$ cat config.mk
export PLATFORM = asap7
export DESIGN_NAME = shift_add_mult_n
export DESIGN_NICKNAME = d
export VERILOG_FILES = /design/src/rtl/shift_add_mult_n_pkg.sv /design/src/rtl/csa_n.sv /design/src/rtl/shift_add_mult_n.sv
export SDC_FILE = /design/constraint.sdc
export NUM_CORES = 1
export LEC_CHECK = 0
export ABC_AREA = 1
export BUFFER_PORTS_ARGS = -buffer_cell BUFx2_ASAP7_75t_R
export CORE_AREA = 1.5 1.5 14.2 14.4
export CORNER = TC
export DETAILED_ROUTE_END_ITERATION = 8
export DIE_AREA = 0 0 15.7 15.9
export PLACE_DENSITY = 0.81
export SLEW_MARGIN = 40
export SYNTH_ARGS = -nofsm -noshare
export SYNTH_HDL_FRONTEND = slang
export SYNTH_SLANG_ARGS = --single-unit
$ cat constraint.sdc
# times in ps, capacitances in fF
create_clock -name clk -period 1270 [get_ports clk]
set_input_delay 63.5 -clock clk [delete_from_list [all_inputs] [get_ports clk]]
set_output_delay 63.5 -clock clk [all_outputs]
set_load 2 [all_outputs]
$ cat src/rtl/shift_add_mult_n_pkg.sv
// Shared definitions for the sequential shift-add multiplier: state encodings,
// counter sizing and the operand/adder width compatibility check.
package shift_add_mult_n_pkg;

    localparam logic [1:0] IDLE = 2'd0;
    localparam logic [1:0] RUN  = 2'd1;
    localparam logic [1:0] DONE = 2'd2;

    // Counter must hold N without wrapping, hence one bit above clog2(N).
    function automatic int unsigned count_w(input int unsigned n);
        return $clog2(n) + 1;
    endfunction

    // The 2N-bit accumulation adder is built from whole K-bit blocks.
    function automatic bit width_ok(input int unsigned n, input int unsigned k);
        return ((2 * n) % k) == 0;
    endfunction

    localparam int unsigned N_DEFAULT       = 16;
    localparam int unsigned COUNT_W_DEFAULT = count_w(N_DEFAULT);

endpackage

$ cat src/rtl/csa_n.sv
// Carry-select adder: W-bit sum built from K-bit blocks, each computed for both
// carry-in values and selected by the incoming block carry (RCA or CLA blocks).
module csa_n #(
    parameter int unsigned W          = 32,
    parameter int unsigned K          = 8,
    parameter int unsigned BLOCK_TYPE = 0
) (
    input  logic [W-1:0] a,
    input  logic [W-1:0] b,
    input  logic         ci,
    output logic [W-1:0] sum,
    output logic         co
);

    localparam int unsigned NB = W / K;

    // Returns {carry_out, sum} of one K-bit block.
    function automatic logic [K:0] blk_add(input logic [K-1:0] x, input logic [K-1:0] y,
                                           input logic cin);
        logic [K:0]   cc;
        logic [K-1:0] gg;
        logic [K-1:0] pg;
        logic         pp;
        gg    = x & y;
        pg    = x ^ y;
        cc    = '0;
        cc[0] = cin;
        pp    = 1'b0;
        for (int i = 0; i < int'(K); i++) begin
            if (BLOCK_TYPE == 1) begin
                // Lookahead: every carry expanded directly from generate/propagate terms.
                cc[i+1] = gg[i];
                pp      = pg[i];
                for (int j = i - 1; j >= 0; j--) begin
                    cc[i+1] = cc[i+1] | (pp & gg[j]);
                    pp      = pp & pg[j];
                end
                cc[i+1] = cc[i+1] | (pp & cin);
            end else begin
                cc[i+1] = gg[i] | (pg[i] & cc[i]);
            end
        end
        return {cc[K], pg ^ cc[K-1:0]};
    endfunction

    logic [NB:0] c;
    assign c[0] = ci;

    for (genvar g = 0; g < int'(NB); g++) begin : g_blk
        logic [K:0] r0;
        logic [K:0] r1;
        assign r0 = blk_add(a[g*K +: K], b[g*K +: K], 1'b0);
        assign r1 = blk_add(a[g*K +: K], b[g*K +: K], 1'b1);
        assign sum[g*K +: K] = c[g] ? r1[K-1:0] : r0[K-1:0];
        assign c[g+1]        = c[g] ? r1[K]     : r0[K];
    end

    assign co = c[NB];

endmodule

$ cat src/rtl/shift_add_mult_n.sv
// Sequential unsigned shift-add multiplier, one partial product per clock via csa_n.
// Build option: SHIFT_ADD_MULT_EARLY_TERM_EN finishes as soon as the multiplier drains to zero.
module shift_add_mult_n
    import shift_add_mult_n_pkg::*;
#(
    parameter int unsigned N          = 16,
    parameter int unsigned K          = 8,
    parameter int unsigned BLOCK_TYPE = 0
) (
    input  logic           clk,
    input  logic           rst_n,
    input  logic           start,
    input  logic [N-1:0]   a,
    input  logic [N-1:0]   b,
    output logic           busy,
    output logic           done,
    output logic [2*N-1:0] p
);

    localparam int unsigned PW = 2 * N;
    localparam int unsigned CW = count_w(N);

    if (!width_ok(N, K)) begin : g_bad_k
        $error("shift_add_mult_n: 2N must be a multiple of K");
    end

    logic [1:0]    state,  state_nxt;
    logic [PW-1:0] mcand,  mcand_nxt;
    logic [N-1:0]  mplier, mplier_nxt;
    logic [PW-1:0] acc,    acc_nxt;
    logic [CW-1:0] count,  count_nxt;
    logic [PW-1:0] p_nxt;
    logic [PW-1:0] sum;
    logic          csa_co_unused;

    csa_n #(
        .W          (PW),
        .K          (K),
        .BLOCK_TYPE (BLOCK_TYPE)
    ) u_csa (
        .a   (acc),
        .b   (mcand),
        .ci  (1'b0),
        .sum (sum),
        .co  (csa_co_unused)
    );

    // Next-state, datapath and product update.
    always_comb begin
        state_nxt  = state;
        mcand_nxt  = mcand;
        mplier_nxt = mplier;
        acc_nxt    = acc;
        count_nxt  = count;
        p_nxt      = p;
        case (state)
            IDLE, DONE: begin
                if (start) begin
                    mcand_nxt  = PW'(a);
                    mplier_nxt = b;
                    acc_nxt    = '0;
                    count_nxt  = '0;
                    state_nxt  = RUN;
                end else if (state == DONE) begin
                    state_nxt = IDLE;
                end
            end
            RUN: begin
                acc_nxt    = mplier[0] ? sum : acc;
                mcand_nxt  = mcand << 1;
                mplier_nxt = mplier >> 1;
                count_nxt  = count + CW'(1);
`ifdef SHIFT_ADD_MULT_EARLY_TERM_EN
                if (count == CW'(N - 1) || mplier_nxt == '0) begin
`else
                if (count == CW'(N - 1)) begin
`endif
                    state_nxt = DONE;
                    p_nxt     = acc_nxt;
                end
            end
            default: state_nxt = IDLE;
        endcase
    end

    // State, datapath and registered status outputs.
    always_ff @(posedge clk) begin
        if (!rst_n) begin
            state  <= IDLE;
            mcand  <= '0;
            mplier <= '0;
            acc    <= '0;
            count  <= '0;
            p      <= '0;
            busy   <= 1'b0;
            done   <= 1'b0;
        end else begin
            state  <= state_nxt;
            mcand  <= mcand_nxt;
            mplier <= mplier_nxt;
            acc    <= acc_nxt;
            count  <= count_nxt;
            p      <= p_nxt;
            busy   <= (state_nxt == RUN);
            done   <= (state_nxt == DONE);
        end
    end

endmodule

Word level (Yosys, flattened, before mapping)
Cells that the tools add are included.
{"block": "classes", "addsub": 1, "n_eq_ne": 6, "muxes": 18, "bitwise_logic": 112, "n_reduce_logical": 5}
{"operator": "$pmux W32 S2", "n": 2}
{"operator": "$mux W32", "n": 3}
{"operator": "$xor A8 B8 Y8", "n": 11}
{"operator": "$or A1 B1 Y1", "n": 50}
{"operator": "$and A1 B1 Y1", "n": 47}
{"operator": "$pmux W16 S2", "n": 1}
{"operator": "$and A8 B8 Y8", "n": 3}
{"operator": "$mux W8", "n": 3}
{"operator": "$mux W16", "n": 1}
{"operator": "$pmux W5 S2", "n": 1}
{"operator": "$and A7 B7 Y7", "n": 1}
{"operator": "$mux W2", "n": 3}
{"operator": "$add A5 B1 Y5 const B", "n": 1}
{"operator": "$eq A5 B4 Y1 const B", "n": 1}
{"operator": "$mux W5", "n": 1}
{"operator": "$eq A2 B1 Y1 const B", "n": 2}
{"operator": "$eq A2 B2 Y1 const B", "n": 2}
{"operator": "$pmux W2 S2", "n": 1}
{"operator": "$reduce_and A2 Y1", "n": 2}
{"operator": "$logic_not A2 Y1", "n": 1}
{"operator": "$mux W1", "n": 2}
{"operator": "$ne A2 B2 Y1 const B", "n": 1}
{"operator": "$reduce_bool A2 Y1", "n": 1}
{"operator": "$reduce_or A2 Y1", "n": 1}
{"block": "word_totals", "ff_bits": 121, "inputBits": 35, "out_inout_bits": 34, "elab_cells": 150}

Logic depth before layout (Yosys ltp)
Gate-level depths: netlist (run 1).
{"block": "logic_depth", "ltp_word": 21, "ltp_mapped": 45, "depth_no_buf": 45}

Hierarchy
From an unflattened synthesis (run 1), not the netlist that was laid out.
{"block": "hier_totals", "cells_unflattened": 891, "hier_area_um2": 107.367}
{"mod": "shift_add_mult_n", "n_inst": 1, "cells_per_inst": 740, "area_per_inst_um2": 92.131, "seq_area_each_um2": 34.700}
{"mod": "csa_n", "n_inst": 1, "cells_per_inst": 151, "area_per_inst_um2": 15.236, "seq_area_each_um2": 0.000}

Worst setup path after synthesis (run 1)
No wires, ideal clock.
{"block": "synth_timing", "path_kind": "register to register", "startpoint": "register mcand[0]", "endpoint": "register acc[31]", "setup_time_ps": 17.2, "t_arrival_ps": 1021.0, "t_required_ps": 1252.8, "path_slack_ps": 231.9, "path_stages_with_launch": 46, "path_buffers": 0, "period_less_slack_ps": 1038.1, "cell_sequence": "DFFHQNx1 > NOR2x1 > FAx1 > INVx1 > FAx1 > INVx1 > FAx1 > INVx1 > FAx1 > INVx1 > FAx1 > INVx1 > FAx1 > INVx1 > FAx1 > AOI21x1 > NOR2x1 > AOI21x1 > [... 10 more ...] > AOI21x1 > OAI21x1 > AOI21x1 > NAND2x1 > OA21x2 > FAx1 > MAJx2 > AO21x1 > OAI21x1 > AOI21x1 > OAI21x1 > MAJx2 > FAx1 > AO21x1 > AO21x1 > XOR2x2 > AO32x1 > AND2x2"}
{"block": "synth_between", "elab_chain_cells": 20}
{"element": "start: declaration", "line": "shift_add_mult_n.sv:28", "text": "logic [PW-1:0] mcand, mcand_nxt;"}
{"element": "start signal: assignment", "line": "shift_add_mult_n.sv:99", "text": "mcand <= mcand_nxt;"}
{"element": "$and A8 B8 Y8", "line": "csa_n.sv:24", "text": "gg = x & y;"}
{"element": "$and A1 B1 Y1", "line": "csa_n.sv:40", "text": "cc[i+1] = gg[i] | (pg[i] & cc[i]);"}
{"element": "$or A1 B1 Y1", "line": "csa_n.sv:40"}
{"element": "$and A1 B1 Y1", "line": "csa_n.sv:40"}
{"element": "$or A1 B1 Y1", "line": "csa_n.sv:40"}
{"element": "$and A1 B1 Y1", "line": "csa_n.sv:40"}
{"element": "$or A1 B1 Y1", "line": "csa_n.sv:40"}
{"element": "$and A1 B1 Y1", "line": "csa_n.sv:40"}
{"element": "[... 3 more ...]"}
{"element": "$and A1 B1 Y1", "line": "csa_n.sv:40"}
{"element": "$or A1 B1 Y1", "line": "csa_n.sv:40"}
{"element": "$and A1 B1 Y1", "line": "csa_n.sv:40"}
{"element": "$or A1 B1 Y1", "line": "csa_n.sv:40"}
{"element": "$mux W1 (2 in series)", "line": "csa_n.sv:55", "text": "assign c[g+1] = c[g] ? r1[K] : r0[K];"}
{"element": "$mux W8", "line": "csa_n.sv:54", "text": "assign sum[g*K +: K] = c[g] ? r1[K-1:0] : r0[K-1:0];"}
{"element": "$mux W32", "line": "shift_add_mult_n.sv:69", "text": "acc_nxt = mplier[0] ? sum : acc;"}
{"element": "$pmux W32 S2", "line": "shift_add_mult_n.sv:56", "text": "case (state)"}
{"element": "end signal: assignment", "line": "shift_add_mult_n.sv:101", "text": "acc <= acc_nxt;"}
{"element": "end: declaration", "line": "shift_add_mult_n.sv:30", "text": "logic [PW-1:0] acc, acc_nxt;"}
Every way passes these cells.
A chain may end at the register's enable or synchronous reset.

Final worst setup path (run 1)
Ends and elaborated chain as after synthesis.

==> flow_summary.toml, run 1 <==
[sta]
fin_ws_ps = 173
finalCritPeriodShare_pct = 86.4
slew_headroom_pct = 39.3
final.setup_skew_ps = 5.37
hold_viol = 0
max_freq_mhz = 911
whs_ps = 21.7
setup_viol = 0
rsz0062_at_grt = "false"
fin_crit_ps = 1097
tightest_slew_ps = 194
tns_ps = 0
slew_violations = 0

[place]
dp.cells = 899
dp_slack_ps = 171
postPlaceCellArea_um2 = 98.4
hpwl_um = 1160
portBuffers = 68
place_congestion = 0.544

[routing]
post-route-drc-count = 0
highest_layer = "M5"
drt_wl_total_um = 1740
wire_per_inst_um = 1.86
wl_m4_um = 188
drt-m2-wl_um = 631
firstDrtPassIters = 4
vias = 6768
m3_wirelength_um = 856
drt-vias-per-instance = 7.25
drt-initial-drc-count = 160
drtAntennaViolNets = 0

[pwr]
internal-power_uw = 207
seq_power_share_pct = 43.2
cellLeakagePower_uw = 0.104
power.switching_uw = 62.4
share_comb_of_total_power_pct = 9.4
switching_share_pct = 23.1
ir_drop_mv = 0.960
power.density_nw_per_um2 = 2580
p_clk_share_pct = 47.4

[worst_setup_path]
slowest_stage = "DFFHQNx1"
arrival_ps = 1166
endpoint_kind = "flip-flop"
cpLargestDelayFamily = "compound AO/OA/AOI/OAI gates"
worst_ep_required_time_ps = 1339
start_kind = "flip-flop"
crit_path_max_fanout = 3
slowest_delay_ps = 62
critical_path_class = "flip-flop to flip-flop"
path_buf_inv = 6
crit_top_cell = "FAx1"

[cts]
postCtsHoldBufs = 0
cts_resized = 0
cts_buffers = 17
cts_tree = "built"
postCtsSetupBuffers = 0
cts_root_buffer = "BUFx4"
clk_path_buf_depth = 2
clk_latency_ps = 84
path_clk_slew_ps = 14
cts_num_sinks = 119
h-tree-depth = 4

[status]
status = "complete, no violations"

[yosys]
syn_area_per_cell_um2 = 0.120
ys_warn_count = 1
yosys.area.top_type = "DFFHQNx1"
yosysTopAreaCellShare_pct = 37.0
synth_area_um2 = 93.9
synth_nets = 825
synth.distinct_cells = 32
ys_ff_latch = 119
synth_area_leaders = "DFFHQNx1, AO32x1, AND2x2"
syn_inst = 780
synth_sequential_area_ratio_pct = 37.0

[floorplanning]
initial_utilization_pct = 58.6
die_w_um = 15.7
core_um2 = 160
num_rows = 47
dieArea_um2 = 250
dieHeight_um = 15.9
pin_count = 69

[grt]
grt_util_all_layers_pct = 8.75
grt_max_degree = 100
first_global_vias = 6429
grt_overflow_total = 0
grt_pass1_wl_um = 2890

[cells_and_area]
antenna_cells = 0
nFillCells = 802
syn2layout_area_growth_pct = 11.1
design_area_um2 = 104
layout-drive-gt1-share_pct = 33.0
layout.nets = 872
stdcell_count = 934

[job]
cap_violations = 0

[hold_path]
min_path_type = "input port to flip-flop"
==> logic make-up after synthesis <==
kind of cell,share of synthesized area (%)
compound gates,27.2
simple gates,18.7
buf+inv,10.7
flops,37.0
xor+xnor,3.97
fa+ha+maj,2.45
==> power by group through the flow <==
stage	registers, µW	clock network (µW)	logic (µW)
finish	117	128	25.4
detailed placement	120	0	24.7
global route	116	132	26.6
floorplan	120	0	22.3
global placement	120	0	24.2
CTS	117	128	24.8
==> worst paths after layout <==
kind	from	endpoint	slack, ps	cells past startpoint
min	rst_n	mplier[15]	22	3
min reg2reg	count[1]	count[1]	66	1
max	mcand[0]	acc[31]	173	45
max reg2reg	mcand[0]	acc[31]	173	45
==> worst register-to-register path, delay by kind of cell, from the launching register on <==
kind | cells | stage delay, ps
compound gates | 21 | 457
buf+inv | 6 | 106
simple gates | 5 | 93
xor+xnor | 1 | 34
flops | 1 | 62
fa+ha+maj | 12 | 332
==> sequential cells by signal, summed over array words and instances, names as in the netlist <==
name and cells:
acc 32, mcand 32, p 32, mplier 16, count 5, busy 1
done 1
==> area by class of cell <==
cell class              count  area, µm²  area share, %
clock buffers              28       5.10           4.89
clock inverters             4      0.292          0.280
inverters                 138       6.11           5.86
multi-input cells         474       49.1           47.1
flip-flops and latches    119       34.7           33.3
well taps                  94       2.74           2.63
repair buffers             77       6.21           5.95
==> metrics by stage <==
stage	total power [µW]	utilization [%]
after detailed placement	144	61.4
after CTS	270	64.7
after global placement	144	61.1
after global routing	275	65.0
final	270	65.0
after floorplan	142	-
==> per-layer routing <==
| metal | GRT usage, % | vias to the layer above |
|---|---|---|
| M7 | 0 | - |
| M3 | 18.3 | 435 |
| M5 | 2.82 | 0 |
| M6 | 0 | 0 |
| M1 | - | 2633 |
| M4 | 3.22 | 67 |
| M2 | 18.1 | 3633 |
==> synthesized netlist by cell type (all sizes together) <==
cell	count
OR3	4
NAND2	20
BUF	49
AOI21	33
AND3	8
AOI221	1
XNOR2	5
XOR2	18
NOR2	75
AO21	75
AO32	65
MAJ	2
FA	10
NOR3	1
AND2	86
AND4	1
OAI21	19
OR5	1
INV	138
DFFHQN	119
OA211	2
OA21	48
==> layout by cell type, fill, tap and decap left out <==
master / instances
INVx1: 133
DFFHQNx1: 118
AND2x2: 85
AO21x1: 75
NOR2x1: 72
BUFx2: 72
AO32x1: 65
OA21x2: 48
AOI21x1: 33
BUFx10: 23
NAND2x1: 19
OAI21x1: 19
XOR2x2: 17
FAx1: 10
AND3x1: 8
INVx2: 5
OR3x1: 4
INVx3: 4
BUFx4f: 4
NOR2x2: 3
XNOR2x2: 3
BUFx3: 3
MAJx2: 2
XNOR2x1: 2
OA211x2: 2
BUFx4: 2
NAND2x2: 1
XOR2x1: 1
AND2x4: 1
NOR3x1: 1
OR5x1: 1
AND4x1: 1
AOI221x1: 1
BUFx24: 1
DFFHQNx2: 1
Power figures use the tool's default switching activity.
==> inputs of run 2 (changes only) <==
--- a/config.mk
+++ b/config.mk
@@ -5,12 +5,12 @@
 export SDC_FILE = /design/constraint.sdc
 export NUM_CORES = 1
 export LEC_CHECK = 0
-export ABC_AREA = 1
+export ABC_AREA = 0
 export BUFFER_PORTS_ARGS = -buffer_cell BUFx2_ASAP7_75t_R
-export CORE_AREA = 1.5 1.5 14.2 14.4
+export CORE_AREA = 1.5 1.5 14.3 14.5
 export CORNER = TC
 export DETAILED_ROUTE_END_ITERATION = 8
-export DIE_AREA = 0 0 15.7 15.9
+export DIE_AREA = 0 0 15.8 16
 export PLACE_DENSITY = 0.81
 export SLEW_MARGIN = 40
 export SYNTH_ARGS = -nofsm -noshare
==> run 2 against run 1 <==
Against the previous run: utilization is 1.2 points higher; sequential share of layout area is 0.86 points lower; worst setup slack worse by 120 ps; die area is 1.3% higher; routed wire length is 11% higher; largest power group unchanged.
==> flow_summary.toml, run 2 <==
[status]
status = "complete, no violations"

[yosys]
synth_comb_area_leader = "compound AO/OA/AOI/OAI gates"
yosysTopAreaCellShare_pct = 36.3
synth_ff_type = "DFFHQNx1"
synthMostInstantiatedCell = "DFFHQNx1"
synth-async-reset-ratio_pct = 0
synth_nets = 796
synth_compound_area_share_pct = 25.8
synth_area_leaders = "DFFHQNx1, AND2x2, AO32x1"
synth_sequential_area_ratio_pct = 36.3
syn_area_per_cell_um2 = 0.127
ys_ff_latch = 119
synth.distinct_cells = 38
syn_inst = 751
yosys.area.top_type = "DFFHQNx1"
synth-simple-area-share_pct = 18.5
synth_area_um2 = 95.5
synthXorXnorAreaFrac_pct = 5.37
ys_warn_count = 1
synthAdderAreaFrac_pct = 3.92
synth_commonest_cells = "DFFHQNx1, INVx1, AND2x2"

[job]
cap_violations = 0

[sta]
finalCritPeriodShare_pct = 95.5
final.setup_skew_ps = 5.77
slew_headroom_pct = 46.0
setup_viol = 0
tightest_slew_ps = 173
max_freq_mhz = 824
tns_ps = 0
whs_ps = 22.3
slew_violations = 0
hold_viol = 0
fin_crit_ps = 1213
fin_ws_ps = 56.6
rsz0062_at_grt = "false"

[worst_setup_path]
path_buf_inv = 9
arrival_ps = 1288
slowest_stage = "DFFHQNx1"
reg2reg_to = "p[31]"
crit_path_max_fanout = 8
reg2reg_slack_ps = 57
crit_top_cell = "FAx1"
start_kind = "flip-flop"
endpoint_kind = "flip-flop"
slowest_delay_ps = 67
cpLargestDelayFamily = "adder cells"
reg2reg_depth = 41
critical_path_class = "flip-flop to flip-flop"
r2r_start = "acc[0]"
worst_ep_required_time_ps = 1345

[routing]
wire_per_inst_um = 2.16
firstDrtPassIters = 4
drtAntennaViolNets = 0
drt-initial-drc-count = 252
drt-vias-per-instance = 7.72
drt_wl_total_um = 1940
vias = 6926
post-route-drc-count = 0

[cts]
postCtsHoldBufs = 0
clk_path_buf_depth = 2
cts_tree = "built"
cts_num_sinks = 119
path_clk_slew_ps = 16
cts_buffers = 17
cts_resized = 0
cts_root_buffer = "BUFx4"
clk_latency_ps = 84
postCtsSetupBuffers = 0
h-tree-depth = 4

[pwr]
cellLeakagePower_uw = 0.107
power.switching_uw = 65.9
seq_power_share_pct = 39.1
finalPower_uw = 301
ir_drop_mv = 1.04
internal-power_uw = 235
power.density_nw_per_um2 = 2810
share_comb_of_total_power_pct = 8.3
p_clk_share_pct = 52.6
switching_share_pct = 21.9

[cells_and_area]
layout-drive-gt1-share_pct = 39.4
top_regs = "acc: 32 flops, mcand: 32 flops, p: 32 flops"
syn2layout_area_growth_pct = 12.1
layout.nets = 835
mostFrequentLayoutCells = "INVx1, DFFHQNx1, AND2x2"
stdcell_count = 897
antenna_cells = 0

[place]
dp_slack_ps = 71.7
portBuffers = 68
place_congestion = 0.527
hpwl_um = 1300
dp.cells = 865

[grt]
grt_util_all_layers_pct = 9.41
grt_overflow_total = 0
grt_pass1_wl_um = 3140
grt_max_degree = 51
first_global_vias = 6412

[hold_path]
hold_depth = 3
hold_end = "mplier[15]"
min_path_type = "input port to flip-flop"
hold_start = "b[15]"

[floorplanning]
die_w_um = 15.8
num_rows = 47
pin_count = 69
dieHeight_um = 16
core_um2 = 162
initial_utilization_pct = 59.1
dieArea_um2 = 253
run 2: layout make-up:
cell class	instances	area [µm²]
Tap cell	94	2.74
Multi-Input combinational cell	457	51.3
Clock inverter	4	0.321
Clock buffer	28	6.47
Fill cell	756	54.6
Timing Repair Buffer	77	6.42
Inverter	118	5.18
Sequential cell	119	34.7
run 2: cells by family after synthesis:
kind of cell | count (synthesis)
AO/OA/AOI/OAI | 206
AND/OR/NAND/NOR | 196
buffers and inverters | 175
flip-flops | 119
XOR/XNOR | 32
adder cells (fa/ha/maj) | 23
run 2: how the worst max path moves through the flow:
stage / start / to / slack [ps] / depth (start not counted)
floorplan: acc[0] / p[31] / 127 / 41
global placement: acc[0] / acc[31] / 88 / 41
detailed placement: acc[0] / p[31] / 72 / 41
CTS: acc[0] / p[31] / 58 / 41
global route: acc[0] / p[31] / 19 / 41
finish: acc[0] / p[31] / 57 / 41
run 2: through the flow:
step	instance area (µm²)	utilization, %
3_5_place_dp	100	62.0
5_1_grt	107	66.2
6_report	107	66.2
2_1_floorplan	95.5	-
3_3_place_gp	99.1	61.3
4_1_cts	107	66.2
run 2: tightest hold or removal path, cell delays in order:
cell and delay (ps):
BUFx2 15, AO32x1 23, AND2x2 18
run 2: power groups by stage:
stage          Clock, µW  Combinational, µW  Sequential [µW]
2_1_floorplan          0               22.0              119
3_3_place_gp           0               23.2              121
3_5_place_dp           0               24.7              121
4_1_cts              158               24.8              118
5_1_grt              162               26.1              117
6_report             158               25.0              118
run 2: metal layers:
layer  wire, µm  up-vias  global-route usage [%]
M7            0        -                       0
M2          702     3793                    21.4
M5           41        0                    2.38
M3          987      429                    18.9
M4          204       61                    3.02
M6            0        0                       0
M1            -     2643                       -
==> inputs of run 3 (changes only) <==
--- a/config.mk
+++ b/config.mk
@@ -7,11 +7,11 @@
 export LEC_CHECK = 0
 export ABC_AREA = 0
 export BUFFER_PORTS_ARGS = -buffer_cell BUFx2_ASAP7_75t_R
-export CORE_AREA = 1.5 1.5 14.3 14.5
+export CORE_AREA = 1.5 1.5 12.8 17.4
 export CORNER = TC
 export DETAILED_ROUTE_END_ITERATION = 8
-export DIE_AREA = 0 0 15.8 16
-export PLACE_DENSITY = 0.81
+export DIE_AREA = 0 0 14.3 18.9
+export PLACE_DENSITY = 0.76
 export SLEW_MARGIN = 40
 export SYNTH_ARGS = -nofsm -noshare
 export SYNTH_HDL_FRONTEND = slang
==> run 3 against run 2 <==
Against the previous run: register-to-register slack better by 9 ps; final cell count increased by 2.7%; sequential power hardly changed; largest power group unchanged; utilization is 5.1 points lower; routed wire length increased by 0.41%; die area up 6.9%; critical endpoint unchanged; non-clock buffer count increased by 2; critical path depth unchanged.
==> flow_summary.toml, run 3 (synthesis results as in run 2) <==
[routing]
drt-initial-drc-count = 207
wl_m4_um = 150
drt-m2-wl_um = 673
m3_wirelength_um = 1070
post-route-drc-count = 0
firstDrtPassIters = 6
drt-vias-per-instance = 7.44
wire_per_inst_um = 2.11
drtAntennaViolNets = 0
vias = 6850
drt_wl_total_um = 1940

[place]
place_congestion = 0.528
portBuffers = 68
hpwl_um = 1340
dp.cells = 887
postPlaceCellArea_um2 = 101

[sta]
max_freq_mhz = 830
whs_ps = 23.6
hold_viol = 0
finalCritPeriodShare_pct = 94.9
final.setup_skew_ps = 5.78
setup_viol = 0
slew_headroom_pct = 41.8
tns_ps = 0
tightest_slew_ps = 186
fin_crit_ps = 1205
slew_violations = 0
rsz0062_at_grt = "false"

[floorplanning]
dieHeight_um = 18.9
initial_utilization_pct = 54.1
core_um2 = 177
die_w_um = 14.3
num_rows = 58
pin_count = 69
dieArea_um2 = 270

[worst_setup_path]
reg2reg_slack_ps = 65
arrival_ps = 1281
endpoint_kind = "flip-flop"
worst_ep_required_time_ps = 1346
slowest_delay_ps = 66
crit_path_max_fanout = 8
start_kind = "flip-flop"
crit_top_cell = "FAx1"
critical_path_class = "flip-flop to flip-flop"
reg2reg_depth = 41
slowest_stage = "DFFHQNx1"

[cts]
path_clk_slew_ps = 15
clk_path_buf_depth = 2
cts_buffers = 17
cts_num_sinks = 119
postCtsSetupBuffers = 0
clk_latency_ps = 85
cts_resized = 0
cts_root_buffer = "BUFx4"
h-tree-depth = 4
cts_tree = "built"
postCtsHoldBufs = 0

[status]
status = "complete, no violations"

[pwr]
internal-power_uw = 235
power.density_nw_per_um2 = 2780
seq_power_share_pct = 39.0
power.switching_uw = 65.4
p_clk_share_pct = 52.5
cellLeakagePower_uw = 0.108
share_comb_of_total_power_pct = 8.5
ir_drop_mv = 2.38
switching_share_pct = 21.8

[grt]
grt_util_all_layers_pct = 8.81
first_global_vias = 6594
grt_pass1_wl_um = 3160
grt_overflow_total = 0
grt_max_degree = 86

[cells_and_area]
top_regs = "acc: 32 flops, mcand: 32 flops, p: 32 flops"
layout.nets = 837
fin_util_pct = 61.1
antenna_cells = 0
layout-drive-gt1-share_pct = 39.4
mostFrequentLayoutCells = "DFFHQNx1, INVx1, AND2x2"
stdcell_count = 921
final_common_cell = "DFFHQNx1"
design_area_um2 = 108
syn2layout_area_growth_pct = 13.0

[job]
cap_violations = 0

[hold_path]
min_path_type = "input port to flip-flop"
hold_depth = 3
## run 3: changes by cell type in the layout (fill, tap and decap cells not counted), sizes merged
cell  delta
BUF      +2
## run 3: metal layers
metal  global-route usage (%)  up-vias  part of all wire [%]
M4                       2.63       67                   7.7
M2                       17.4     3783                    35
M7                          0        -                     0
M5                       2.57        0                   2.8
M6                          0        0                     0
M1                          -     2644                     -
M3                       19.8      356                    55
## run 3: area by class of cell
class                   instances  area [µm²]
fillers                       881        68.8
multi-input cells             457        51.3
flip-flops and latches        119        34.7
repair buffers                 79        6.65
clock buffers                  28        6.47
inverters                     118        5.18
well taps                     116        3.38
clock inverters                 4       0.321
## run 3: stage by stage
stage / setup WS (ps) / power [µW]
5_1_grt: 22.5 / 306
2_1_floorplan: 127 / 141
3_3_place_gp: 86.7 / 144
4_1_cts: 66.3 / 300
3_5_place_dp: 76.7 / 145
6_report: 65.4 / 300
## run 3: final timing paths
kind / from / end
setup / recovery: acc[0] / p[31]
hold reg to reg: p[4] / p[4]
setup reg to reg: acc[0] / p[31]
hold / removal: b[15] / mplier[15]
## run 3: power groups by stage
stage	clock network [µW]	registers, µW	logic (µW)
4_1_cts	158	117	24.8
2_1_floorplan	0	119	22.0
3_3_place_gp	0	120	23.9
3_5_place_dp	0	120	24.7
6_report	158	117	25.5
5_1_grt	162	117	26.7
## run 3: critical path: cells and delay by family, from the launching register on
family,cells,cell delay [ps]
adders and majority gates,17,487
and+or+nand+nor,6,141
buffers and inverters,9,162
DFF,1,66
AOI/OAI and AO/OA,7,267
xor gates and xnor gates,2,67
